<file path="config.mk">
export PLATFORM = ihp-sg13g2
export DESIGN_NAME = i2c_regs
export DESIGN_NICKNAME = d
export VERILOG_FILES = /design/src/rtl/i2c_regs.sv
export SDC_FILE = /design/constraint.sdc
export NUM_CORES = 1
export LEC_CHECK = 0
export CAP_MARGIN = 10
export CORE_UTILIZATION = 63
export CTS_BUF_LIST = sg13g2_buf_16
export DETAILED_ROUTE_END_ITERATION = 16
export DONT_BUFFER_PORTS = 1
export PLACE_DENSITY = 0.8
export SYNTH_ARGS = -nofsm -noshare
export SYNTH_HDL_FRONTEND = slang
export SYNTH_SLANG_ARGS = --single-unit
</file>
<file path="constraint.sdc">
create_clock -name clk -period 2.4 [get_ports clk]
set_input_delay 0.12 -clock clk [delete_from_list [all_inputs] [get_ports clk]]
set_output_delay 0.12 -clock clk [all_outputs]
set_load 0.05 [all_outputs]
</file>
<file path="src/rtl/i2c_regs.sv">
// rtl/i2c_regs.sv - I2C-addressable register file with a host-side port
//
// Sixteen 8-bit registers reachable from two sides:
//   - an I2C slave front end (ack/dir/dev/in/start/stop in, ok/out back),
//     using the usual "first byte is the register pointer" protocol with
//     auto-incrementing pointer for burst writes and reads;
//   - a simple host port (host_addr/host_wr/host_wdata, host_rdata).
//
// Ports
//   clk         sole clock, rising edge
//   reset       synchronous, active-low
//   ack         high while the I2C slave is in an acknowledge bit
//   dir         0 = master writes, 1 = master reads
//   dev         received device address
//   in          last received byte, stable while ack is high
//   start       one-cycle start / repeated-start pulse
//   stop        one-cycle stop pulse
//   ok          address match (dev == DEVADDR), combinational
//   out         byte to transmit next (reg[ptr]), combinational
//   host_addr   host register index
//   host_wr     host write strobe
//   host_wdata  host write data
//   host_rdata  reg[host_addr], combinational
//   i2c_we      one-cycle pulse per register written over I2C
//   i2c_waddr   index of that register, valid with i2c_we

module i2c_regs #(
   parameter logic [6:0] DEVADDR = 7'h50
) (
   input  logic       clk,
   input  logic       reset,
   input  logic       ack,
   input  logic       dir,
   input  logic [6:0] dev,
   input  logic [7:0] in,
   input  logic       start,
   input  logic       stop,
   output logic       ok,
   output logic [7:0] out,
   input  logic [3:0] host_addr,
   input  logic       host_wr,
   input  logic [7:0] host_wdata,
   output logic [7:0] host_rdata,
   output logic       i2c_we,
   output logic [3:0] i2c_waddr
);

   // Byte position within the current transfer; saturates at ST_DATA.
   typedef enum logic [1:0] {
      ST_ADDR  = 2'd0,
      ST_FIRST = 2'd1,
      ST_DATA  = 2'd2
   } cnt_t;

   logic [7:0] regs [16];
   cnt_t       cnt;
   cnt_t       cnt_nxt;
   logic [3:0] ptr;
   logic [3:0] ptr_nxt;
   logic       ack_q;
   logic       ack_rise;
   logic       wr_i2c;

   assign ok         = (dev == DEVADDR);
   assign out        = regs[ptr];
   assign host_rdata = regs[host_addr];
   assign ack_rise   = ack & ~ack_q;

   always_ff @(posedge clk) begin
      if (!reset) begin
         cnt       <= ST_ADDR;
         ptr       <= 4'd0;
         ack_q     <= 1'b0;
         i2c_we    <= 1'b0;
         i2c_waddr <= 4'd0;
      end else begin
         cnt    <= cnt_nxt;
         ptr    <= ptr_nxt;
         ack_q  <= ack;
         i2c_we <= wr_i2c;
         if (wr_i2c) begin
            i2c_waddr <= ptr;
         end
      end
   end

   // Start/stop dominate an ack edge on the same cycle: the transfer is
   // restarted and the ack is ignored.
   always_comb begin
      cnt_nxt = cnt;
      ptr_nxt = ptr;
      wr_i2c  = 1'b0;
      if (start || stop) begin
         cnt_nxt = ST_ADDR;
      end else if (ack_rise) begin
         case (cnt)
            ST_ADDR: begin
               cnt_nxt = ST_FIRST;
            end
            ST_FIRST: begin
               // Writes load the pointer from the low nibble; reads just
               // advance past the byte that was transmitted.
               if (dir) begin
                  ptr_nxt = ptr + 4'd1;
               end else begin
                  ptr_nxt = in[3:0];
               end
               cnt_nxt = ST_DATA;
            end
            ST_DATA: begin
               wr_i2c  = ~dir;
               ptr_nxt = ptr + 4'd1;
            end
            default: begin
               cnt_nxt = ST_ADDR;
            end
         endcase
      end
   end

   // The I2C write has priority over a host write to the same register.
   always_ff @(posedge clk) begin
      if (!reset) begin
         for (int i = 0; i < 16; i++) begin
            regs[i] <= 8'h00;
         end
      end else begin
         for (int i = 0; i < 16; i++) begin
            if (wr_i2c && (ptr == 4'(i))) begin
               regs[i] <= in;
            end else if (host_wr && (host_addr == 4'(i))) begin
               regs[i] <= host_wdata;
            end
         end
      end
   end

endmodule

</file>
==> flow_metrics.py, run 1 <==
metrics = {
    "outcome": {
        "status": "finished with violations",
        "violations": "max-fanout violations",
    },
    "power": {
        "pwr-share-clk": 0.527,
        "power.share.sequential": 0.429,
        "total_power_mw": 7.73,
        "powerDensity_nw_per_um2": 363,
        "swShare": 0.170,
        "ir_drop_mv": 6.40,
        "p_int_mw": 6.42,
        "combPwrFrac": 0.044,
        "power_switching_mw": 1.32,
        "p_leak_nw": 530,
    },
    "sta": {
        "final-hold-violation-count": 0,
        "min_period_ns": 2.27,
        "maxSlewHeadroom": 0.769,
        "rsz0062_at_grt": "false",
        "setup_violations": 0,
        "drv_fanout": 1,
        "fin_skew_ns": 0.0234,
        "drv_slew": 0,
        "worst_pin_slew_ns": 0.580,
        "finalCritPeriodShare": 0.944,
        "hold_ws_ns": 0.00685,
        "fin_tns_setup_ns": 0,
        "fmax_ghz": 0.441,
    },
    "setup_path": {
        "path_class": "reg -> reg",
        "arrival_ns": 2.45,
        "setup.worst_path.start_class": "flip-flop",
        "end_kind": "flip-flop",
        "critPathRequiredTime_ns": 2.58,
        "rrSetupSlack_ns": 0.13,
        "endpoint": "regs[0][3]$_SDFFCE_PN0P_",
        "rr_startpoint": "cnt[1]$_SDFFE_PP0P_",
        "worstSetupStartpoint": "cnt[1]$_SDFFE_PP0P_",
        "crit_fanout": 8,
        "reg2reg_to": "regs[0][3]$_SDFFCE_PN0P_",
        "r2r_cells": 6,
    },
    "global_routing": {
        "antenna_found_initial": 0,
        "grt_overflow": 0,
        "grt_pass1_vias": 9018,
        "track_usage": 0.165,
        "grt_pass1_wl_mm": 74.1,
        "grt_start_max_net_pins": 45,
    },
    "finish": {
        "syn_to_final_growth_pct": 20.9,
        "postLayoutCellArea_um2": 21300,
        "n_fill_cell": 1006,
        "final_util": 0.786,
        "nets": 1270,
        "multi_input_area_um2": 9350,
        "layout-drive-gt1-share": 0.0704,
        "regArea_um2": 7050,
    },
    "place": {
        "placed_area_um2": 17900,
        "place.gp.congestion": 0.524,
        "dp_hpwl_mm": 32.7,
        "port_buffers": 0,
    },
    "synth": {
        "syn_inst": 1039,
        "ys_top_cells_by_area": "dfrbpq_1 40%, mux4_1 14%, o21ai_1 4.9%, nand2_1 4.4%, a22oi_1 4.1%",
        "ys.flop_type": "dfrbpq_1",
        "syn_avg_cell_area_um2": 16.9,
        "ys_ff_latch": 144,
        "ys_seq_area_frac": 0.401,
        "synth_most_common_cell": "dfrbpq_1",
        "syn_area_um2": 17600,
        "yosys.area.top_type": "dfrbpq_1",
        "yosysWarnings": 1,
        "yosysTopAreaCellShare": 0.401,
        "synth_cell_types": 37,
        "synth_common_cells": "144 x dfrbpq_1, 107 x nand2_1, 95 x o21ai_1, 76 x buf_1, 70 x nor2_1",
    },
    "drt": {
        "ant_nets": 0,
        "drtPass1Iterations": 5,
        "vias": 9936,
        "metal4WireLength_mm": 6.00,
        "wl_metal2_mm": 23.2,
        "drc": 0,
        "wirelength_mm": 53.9,
        "viasPerCell": 7.92,
        "routedWlPerCell_um": 43.0,
        "drt_iter0_drc": 1133,
        "wl_metal3_mm": 24.2,
    },
    "clock_tree": {
        "clock_latency_ns": 0.30,
        "cts_tree": "done",
        "clock-sinks": 144,
        "cts_buffers": 49,
        "cts_root_buf": "buf_16",
        "path_clk_slew_ns": 0.02,
        "htreeDepth": 5,
        "clock_path_buffers": 3,
    },
    "floorplan": {
        "initial_core_util": 0.650,
        "io_pins": 56,
        "tap-cell-count": 0,
        "die_y_um": 202,
        "die_area_um2": 40900,
        "core_um2": 27100,
        "die_w_um": 202,
        "rows": 43,
    },
    "job": {
        "drv_cap": 0,
    },
    "hold_path": {
        "hp-class": "in -> reg",
    },
}
-- critical path: stages (launching register included) --
cell	delay (ns)
dfrbpq_1	0.23
nor2b_2	0.19
nand4_1	0.51
buf_1	0.25
nor4_2	0.43
o21ai_1	0.15
dlygate4sd3_1	0.41
-- cell usage in the layout, fill, tap and decap left out, types with 10 or more instances in the layout --
| master | instances |
|---|---|
| dfrbpq_1 | 144 |
| a21oi_1 | 34 |
| buf_16 | 49 |
| or2_1 | 12 |
| dlygate4sd3_1 | 53 |
| nand2b_1 | 12 |
| nand2_1 | 107 |
| a21o_1 | 33 |
| nor2b_1 | 46 |
| inv_1 | 35 |
| a221oi_1 | 47 |
| mux4_1 | 64 |
| nand4_1 | 17 |
| mux2_1 | 19 |
| nor2_1 | 70 |
| nand3_1 | 29 |
| a22oi_1 | 67 |
| tiehi | 144 |
| and2_1 | 25 |
| nor3_1 | 22 |
| nor3_2 | 17 |
| o21ai_1 | 95 |
| buf_1 | 69 |
| nor2_2 | 10 |
-- power groups by stage --
stage | Clock [mW] | Sequential (mW) | Combinational (mW)
global placement | 0 | 3.33 | 0.210
global route | 4.17 | 3.32 | 0.360
floorplan | 0 | 3.33 | 0.253
finish | 4.08 | 3.32 | 0.342
CTS | 4.05 | 3.31 | 0.290
detailed placement | 0 | 3.34 | 0.213
-- area by class of cell --
cell class	count	share of cell area
antenna	5	0.00128
clock buffer	49	0.104
clock inverter	16	0.00409
inverter	19	0.00486
multi-input combinational	753	0.439
sequential	144	0.331
tie	144	0.0491
timing repair buffer	125	0.0657
-- metrics by stage --
stage,setup slack (ns),std cells
after floorplan,1.14,1182
after global placement,0.628,1113
after detailed placement,0.512,1113
after CTS,0.247,1214
after global routing,0.108,1250
final,0.134,1255
-- how the worst min path moves through the flow --
stage                     cells past startpoint                         to           from  slack (ns)
after floorplan                               1           ack_q$_SDFF_PN0_            ack        0.21
after global placement                        1           ack_q$_SDFF_PN0_            ack        0.22
after detailed placement                      1           ack_q$_SDFF_PN0_            ack        0.22
after CTS                                     2   regs[0][6]$_SDFFCE_PN0P_  host_wdata[6]      0.0004
after global routing                          2  regs[15][0]$_SDFFCE_PN0P_  host_wdata[0]      0.0001
final                                         2  regs[15][0]$_SDFFCE_PN0P_  host_wdata[0]       0.007
-- cell families (layout without fill, tap and decap cells) --
logic type	after synthesis	in the layout	share of synthesized area
other	1	149	0.000412
XOR/XNOR	2	2	0.00165
flip-flops	144	144	0.401
AO/OA/AOI/OAI	276	276	0.170
AND/OR/NAND/NOR	392	392	0.201
multiplexers	83	83	0.158
buffers and inverters	141	209	0.0676
-- sequential cells by signal (all words and copies together) (netlist names), named ones only --
register / count
regs: 128
i2c_waddr: 4
ptr: 4
cnt: 2
ack_q: 1
i2c_we: 1
-- routing by layer --
layer,share of wire,global-route usage,up-vias
Metal4,0.11,0.0117,68
Metal1,-,-,4271
Metal5,0.011,0.00414,-
Metal3,0.45,0.263,851
Metal2,0.43,0.395,4746
-- repair_timing --
action	in CTS	in global routing
hold endpoints to repair	119	27
endpoints found under the setup margin	0	0
setup buffers	0	0
resized for setup	0	0
hold buffers	36	17
Power figures use the tool's default switching activity.
==> inputs of run 2 (changes only) <==
==> constraint.sdc (replaced) <==
create_clock -name clk -period 2.4 [get_ports clk]
set_input_delay 0.12 -clock clk [delete_from_list [all_inputs] [get_ports clk]]
set_output_delay 0.12 -clock clk [all_outputs]
set_load 0.02 [all_outputs]
==> run 2 against run 1 <==
Compared with the run above: the run still ends with max-fanout violations unresolved; final area is 1.1% lower; flip-flop and latch count stayed put; clock skew is 0.018 ns lower; first-iteration DRC count is 2.3% higher; clock power hardly changed; combinational power is 8.5% lower; utilization is 0.88 points lower; critical endpoint is now regs[0][2]$_SDFFCE_PN0P_; largest cell class unchanged.
==> flow_metrics.py, run 2 (synthesis results as in run 1) <==
metrics = {
    "floorplan": {
        "die_w_um": 202,
        "tap-cell-count": 0,
        "rows": 43,
        "io_pins": 56,
        "initial_core_util": 0.650,
        "die_y_um": 202,
        "core_um2": 27100,
        "die_area_um2": 40900,
    },
    "sta": {
        "rsz0062_at_grt": "false",
        "drv_fanout": 1,
        "worst_pin_slew_ns": 0.595,
        "finalCritPeriodShare": 0.858,
        "fin_skew_ns": 0.00521,
        "drv_slew": 0,
        "min_period_ns": 2.06,
        "maxSlewHeadroom": 0.763,
        "fin_tns_setup_ns": 0,
        "final-hold-violation-count": 0,
        "fmax_ghz": 0.486,
        "timing.final.ws_setup_ns": 0.342,
        "setup_violations": 0,
    },
    "setup_path": {
        "cp_slowest_cell": "nor4_2",
        "critPathRequiredTime_ns": 2.57,
        "arrival_ns": 2.23,
        "worstPathCellList": "nor2b_2 > nand4_1 > buf_1 > nor4_2 > o21ai_1 > dlygate4sd3_1",
        "rrSetupSlack_ns": 0.34,
        "path_class": "reg -> reg",
        "setup.worst_path.start_class": "flip-flop",
        "end_kind": "flip-flop",
        "worst_path_largest_cell_delay_ns": 0.42,
        "crit_fanout": 8,
    },
    "clock_tree": {
        "clock_path_buffers": 3,
        "path_clk_slew_ns": 0.02,
        "clock-sinks": 144,
        "post_cts_resized": 0,
        "cts_root_buf": "buf_16",
        "cts_tree": "done",
        "cts_setup_buffers": 0,
        "cts_buffers": 49,
        "htreeDepth": 5,
        "clock_latency_ns": 0.29,
    },
    "drt": {
        "vias": 9726,
        "drt_iter0_drc": 1159,
        "ant_nets": 0,
        "wirelength_mm": 52.8,
        "routedWlPerCell_um": 42.8,
        "drc": 0,
        "viasPerCell": 7.88,
        "drtPass1Iterations": 5,
    },
    "job": {
        "drv_cap": 0,
    },
    "finish": {
        "diodes": 0,
        "top_regs": "regs x128, i2c_waddr x4, ptr x4",
        "largest_reg_flops": 128,
        "max_flop_register": "regs",
        "syn_to_final_growth_pct": 19.6,
        "nets": 1255,
        "layout-drive-gt1-share": 0.0737,
        "final_cell_mix": "144 x dfrbpq_1, 144 x tiehi, 107 x nand2_1, 95 x o21ai_1, 70 x nor2_1",
    },
    "global_routing": {
        "track_usage": 0.166,
        "grt_overflow": 0,
        "antenna_found_initial": 0,
        "grt_pass1_wl_mm": 74.6,
        "grt_pass1_vias": 8997,
        "grt_start_max_net_pins": 50,
    },
    "place": {
        "pre_cts_slack_ns": 0.699,
        "place.gp.congestion": 0.517,
        "port_buffers": 0,
        "dp_hpwl_mm": 32.4,
    },
    "outcome": {
        "status": "finished with violations",
        "violations": "max-fanout violations",
    },
    "power": {
        "p_leak_nw": 533,
        "powerDensity_nw_per_um2": 366,
        "ir_drop_mv": 6.80,
    },
    "hold_path": {
        "hp-class": "in -> reg",
    },
}
## run 2: final timing paths
check	start	cells after the start	endpoint
min reg2reg	regs[9][3]$_DFFE_PP_	2	regs[9][3]$_DFFE_PP_
max reg2reg	cnt[1]$_SDFFE_PP0P_	6	regs[0][2]$_SDFFCE_PN0P_
max	cnt[1]$_SDFFE_PP0P_	6	regs[0][2]$_SDFFCE_PN0P_
min	reset	2	regs[7][3]$_SDFFCE_PN0P_
## run 2: worst max-delay path: cells and delay by family (launching register included)
| kind | cells | cell delay [ns] |
|---|---|---|
| AOI/OAI and AO/OA | 1 | 0.13 |
| buffers and inverters | 2 | 0.65 |
| DFF | 1 | 0.23 |
| and+or+nand+nor | 3 | 0.93 |
## run 2: per-stage QoR
step                cell area, um^2  instances  hold slack [ns]  total power [mW]  utilization
global route                  21100       1235          0.00178              7.83        0.778
floorplan                     18600       1182            0.211              3.57            -
finish                        21100       1235          0.00457              7.71        0.778
detailed placement            18000       1113            0.218              3.54        0.664
CTS                           20900       1217         0.000127              7.67        0.772
global placement              18000       1113            0.216              3.54        0.664
## run 2: repair_timing
item / in CTS / in global routing
hold buffers: 39 / 1
endpoints found under the setup margin: 0 / 0
endpoints found under the hold margin: 111 / 1
## run 2: routing by layer
metal,up-vias,GRT usage,wire [um]
Metal5,-,0.00178,746
Metal4,54,0.0221,6650
Metal3,862,0.271,23800
Metal2,4571,0.382,21600
Metal1,4239,-,-
## run 2: report_power, final
part	switching [mW]	internal (mW)	total, mW
registers	0.0204	3.29	3.31
clock network	1.11	2.97	4.08
logic	0.175	0.138	0.313
total	1.30	6.41	7.71
## run 2: layout make-up
cell class | instances | area [um^2]
multi-input cells | 753 | 9350
flip-flops and latches | 144 | 7050
fillers | 1070 | 6020
clock buffers | 49 | 2220
repair buffers | 110 | 1190
tie cells | 144 | 1050
inverters | 19 | 103
clock inverters | 16 | 87.1
==> inputs of run 3 (changes only) <==
==> constraint.sdc (replaced) <==
create_clock -name clk -period 2.22 [get_ports clk]
set_input_delay 0.111 -clock clk [delete_from_list [all_inputs] [get_ports clk]]
set_output_delay 0.111 -clock clk [all_outputs]
set_load 0.02 [all_outputs]
==> run 3 against run 2 <==
Compared with the run above: the flow still finishes with violations (max-fanout violations); wire length grew 0.68%; register-to-register slack worse by 0.17 ns; die area unchanged; combinational power grew 13%; count of clock-buffer cells in the layout is the same; worst setup slack worse by 0.17 ns; hold slack improved by 0.0010 ns; largest cell class unchanged; highest routed layer unchanged.
==> flow_metrics.py, run 3 (synthesis results as in run 1) <==
metrics = {
    "outcome": {
        "status": "finished with violations",
        "violations": "max-fanout violations",
    },
    "setup_path": {
        "cp_top_family": "simple AND/OR/NAND/NOR gates",
        "worstPathCellList": "nor2b_2 > nand4_1 > buf_4 > buf_1 > nor4_2 > o21ai_1 > dlygate4sd3_1",
        "cp.buffers_inverters": 3,
        "rr_startpoint": "cnt[1]$_SDFFE_PP0P_",
        "reg2reg_to": "regs[0][5]$_SDFFCE_PN0P_",
        "worst_path_largest_cell_delay_ns": 0.42,
        "r2r_cells": 7,
        "cp_slowest_cell": "dlygate4sd3_1",
        "crit_fanout": 8,
        "end_kind": "flip-flop",
        "setup.worst_path.start_class": "flip-flop",
        "critPathRequiredTime_ns": 2.39,
        "arrival_ns": 2.22,
        "path_class": "reg -> reg",
        "rrSetupSlack_ns": 0.17,
    },
    "global_routing": {
        "grt_pass1_wl_mm": 73.4,
        "grt_pass1_vias": 8913,
        "track_usage": 0.164,
        "grt_start_max_net_pins": 45,
        "antenna_found_initial": 0,
        "grt_overflow": 0,
    },
    "drt": {
        "drc": 0,
        "routedWlPerCell_um": 42.3,
        "wirelength_mm": 53.2,
        "drtPass1Iterations": 5,
        "viasPerCell": 7.85,
        "drt_iter0_drc": 1238,
        "vias": 9862,
        "ant_nets": 0,
    },
    "sta": {
        "setup_violations": 0,
        "worst_pin_slew_ns": 0.619,
        "drv_slew": 0,
        "maxSlewHeadroom": 0.753,
        "drv_fanout": 1,
        "finalCritPeriodShare": 0.924,
        "final-hold-violation-count": 0,
        "fmax_ghz": 0.488,
        "rsz0062_at_grt": "false",
        "fin_skew_ns": 0.00603,
        "min_period_ns": 2.05,
        "hold_ws_ns": 0.00562,
        "fin_tns_setup_ns": 0,
    },
    "clock_tree": {
        "cts_tree": "done",
        "htreeDepth": 5,
        "clock_latency_ns": 0.29,
        "cts_buffers": 49,
        "path_clk_slew_ns": 0.02,
        "clock-sinks": 144,
        "clock_path_buffers": 3,
        "cts_setup_buffers": 0,
        "post_cts_resized": 0,
        "cts_root_buf": "buf_16",
    },
    "floorplan": {
        "rows": 43,
        "core_um2": 27100,
        "die_w_um": 202,
        "tap-cell-count": 0,
        "die_y_um": 202,
        "io_pins": 56,
        "die_area_um2": 40900,
        "initial_core_util": 0.650,
    },
    "finish": {
        "top_regs": "regs x128, i2c_waddr x4, ptr x4",
        "max_flop_register": "regs",
        "syn_to_final_growth_pct": 20.8,
        "nets": 1273,
        "largest_reg_flops": 128,
        "n_fill_cell": 1058,
        "postLayoutCellArea_um2": 21300,
        "multi_input_area_um2": 9350,
        "final_util": 0.785,
        "final_cell_mix": "144 x dfrbpq_1, 144 x tiehi, 107 x nand2_1, 95 x o21ai_1, 75 x buf_1",
        "layout-drive-gt1-share": 0.0726,
        "regArea_um2": 7050,
    },
    "power": {
        "ir_drop_mv": 4.39,
        "powerDensity_nw_per_um2": 392,
        "pwr-share-clk": 0.527,
        "power.share.sequential": 0.430,
        "power_switching_mw": 1.40,
        "p_int_mw": 6.93,
        "p_leak_nw": 522,
        "combPwrFrac": 0.042,
        "swShare": 0.168,
        "total_power_mw": 8.33,
    },
    "hold_path": {
        "hold_depth": 2,
        "min_to": "regs[13][0]$_SDFFCE_PN0P_",
        "hp-class": "in -> reg",
        "worstHoldStart": "host_wdata[0]",
    },
    "place": {
        "placed_area_um2": 18000,
        "port_buffers": 0,
        "place.gp.congestion": 0.519,
        "dp_hpwl_mm": 32.6,
    },
    "job": {
        "drv_cap": 0,
    },
}
## run 3: changes by cell type in the layout (fill, tap and decap cells not counted)
cell and delta:
buf_8 -1, buf_1 +11, buf_4 +3, dlygate4sd3_1 +7, buf_2 -2, antennanp +3
## run 3: power by group through the flow
stage	combinational [mW]	sequential, mW	clock [mW]
after global routing	0.374	3.58	4.50
after detailed placement	0.225	3.61	0
final	0.353	3.58	4.39
after CTS	0.324	3.58	4.37
after global placement	0.222	3.61	0
after floorplan	0.268	3.60	0
## run 3: timing repair
| item | 4_1_cts | 5_1_grt |
|---|---|---|
| endpoints found under the setup margin | 0 | 0 |
| endpoints found under the hold margin | 123 | 2 |
| hold buffers | 45 | 2 |
## run 3: worst max-delay path by stage
stage	startpoint	to	slack, ns	cells after the start
floorplan	cnt[1]$_SDFFE_PP0P_	regs[5][0]$_SDFFCE_PN0P_	1.03	7
global placement	cnt[1]$_SDFFE_PP0P_	regs[7][2]$_SDFFCE_PN0P_	0.68	7
detailed placement	cnt[1]$_SDFFE_PP0P_	regs[2][0]$_SDFFCE_PN0P_	0.64	6
CTS	cnt[1]$_SDFFE_PP0P_	regs[0][3]$_SDFFCE_PN0P_	0.25	7
global route	cnt[1]$_SDFFE_PP0P_	regs[0][5]$_SDFFCE_PN0P_	0.08	7
finish	cnt[1]$_SDFFE_PP0P_	regs[0][5]$_SDFFCE_PN0P_	0.17	7
## run 3: stage by stage
step                      cells  worst slack (ns)
after floorplan            1182              1.03
after global placement     1118             0.684
after detailed placement   1118             0.643
after CTS                  1228             0.254
after global routing       1253            0.0814
final                      1256             0.169
## run 3: layer usage
metal   global-route usage  routed length (um)
Metal2               0.385               22200
Metal3               0.269               24200
Metal4              0.0128                6190
Metal5             0.00110                 564
## run 3: final cells by class
| cell class | instances | share of cell area |
|---|---|---|
| multi-input cells | 753 | 0.440 |
| flip-flops and latches | 144 | 0.332 |
| clock buffers | 49 | 0.105 |
| repair buffers | 128 | 0.0650 |
| tie cells | 144 | 0.0492 |
| inverters | 19 | 0.00486 |
| clock inverters | 16 | 0.00410 |
| diodes | 3 | 0.000768 |
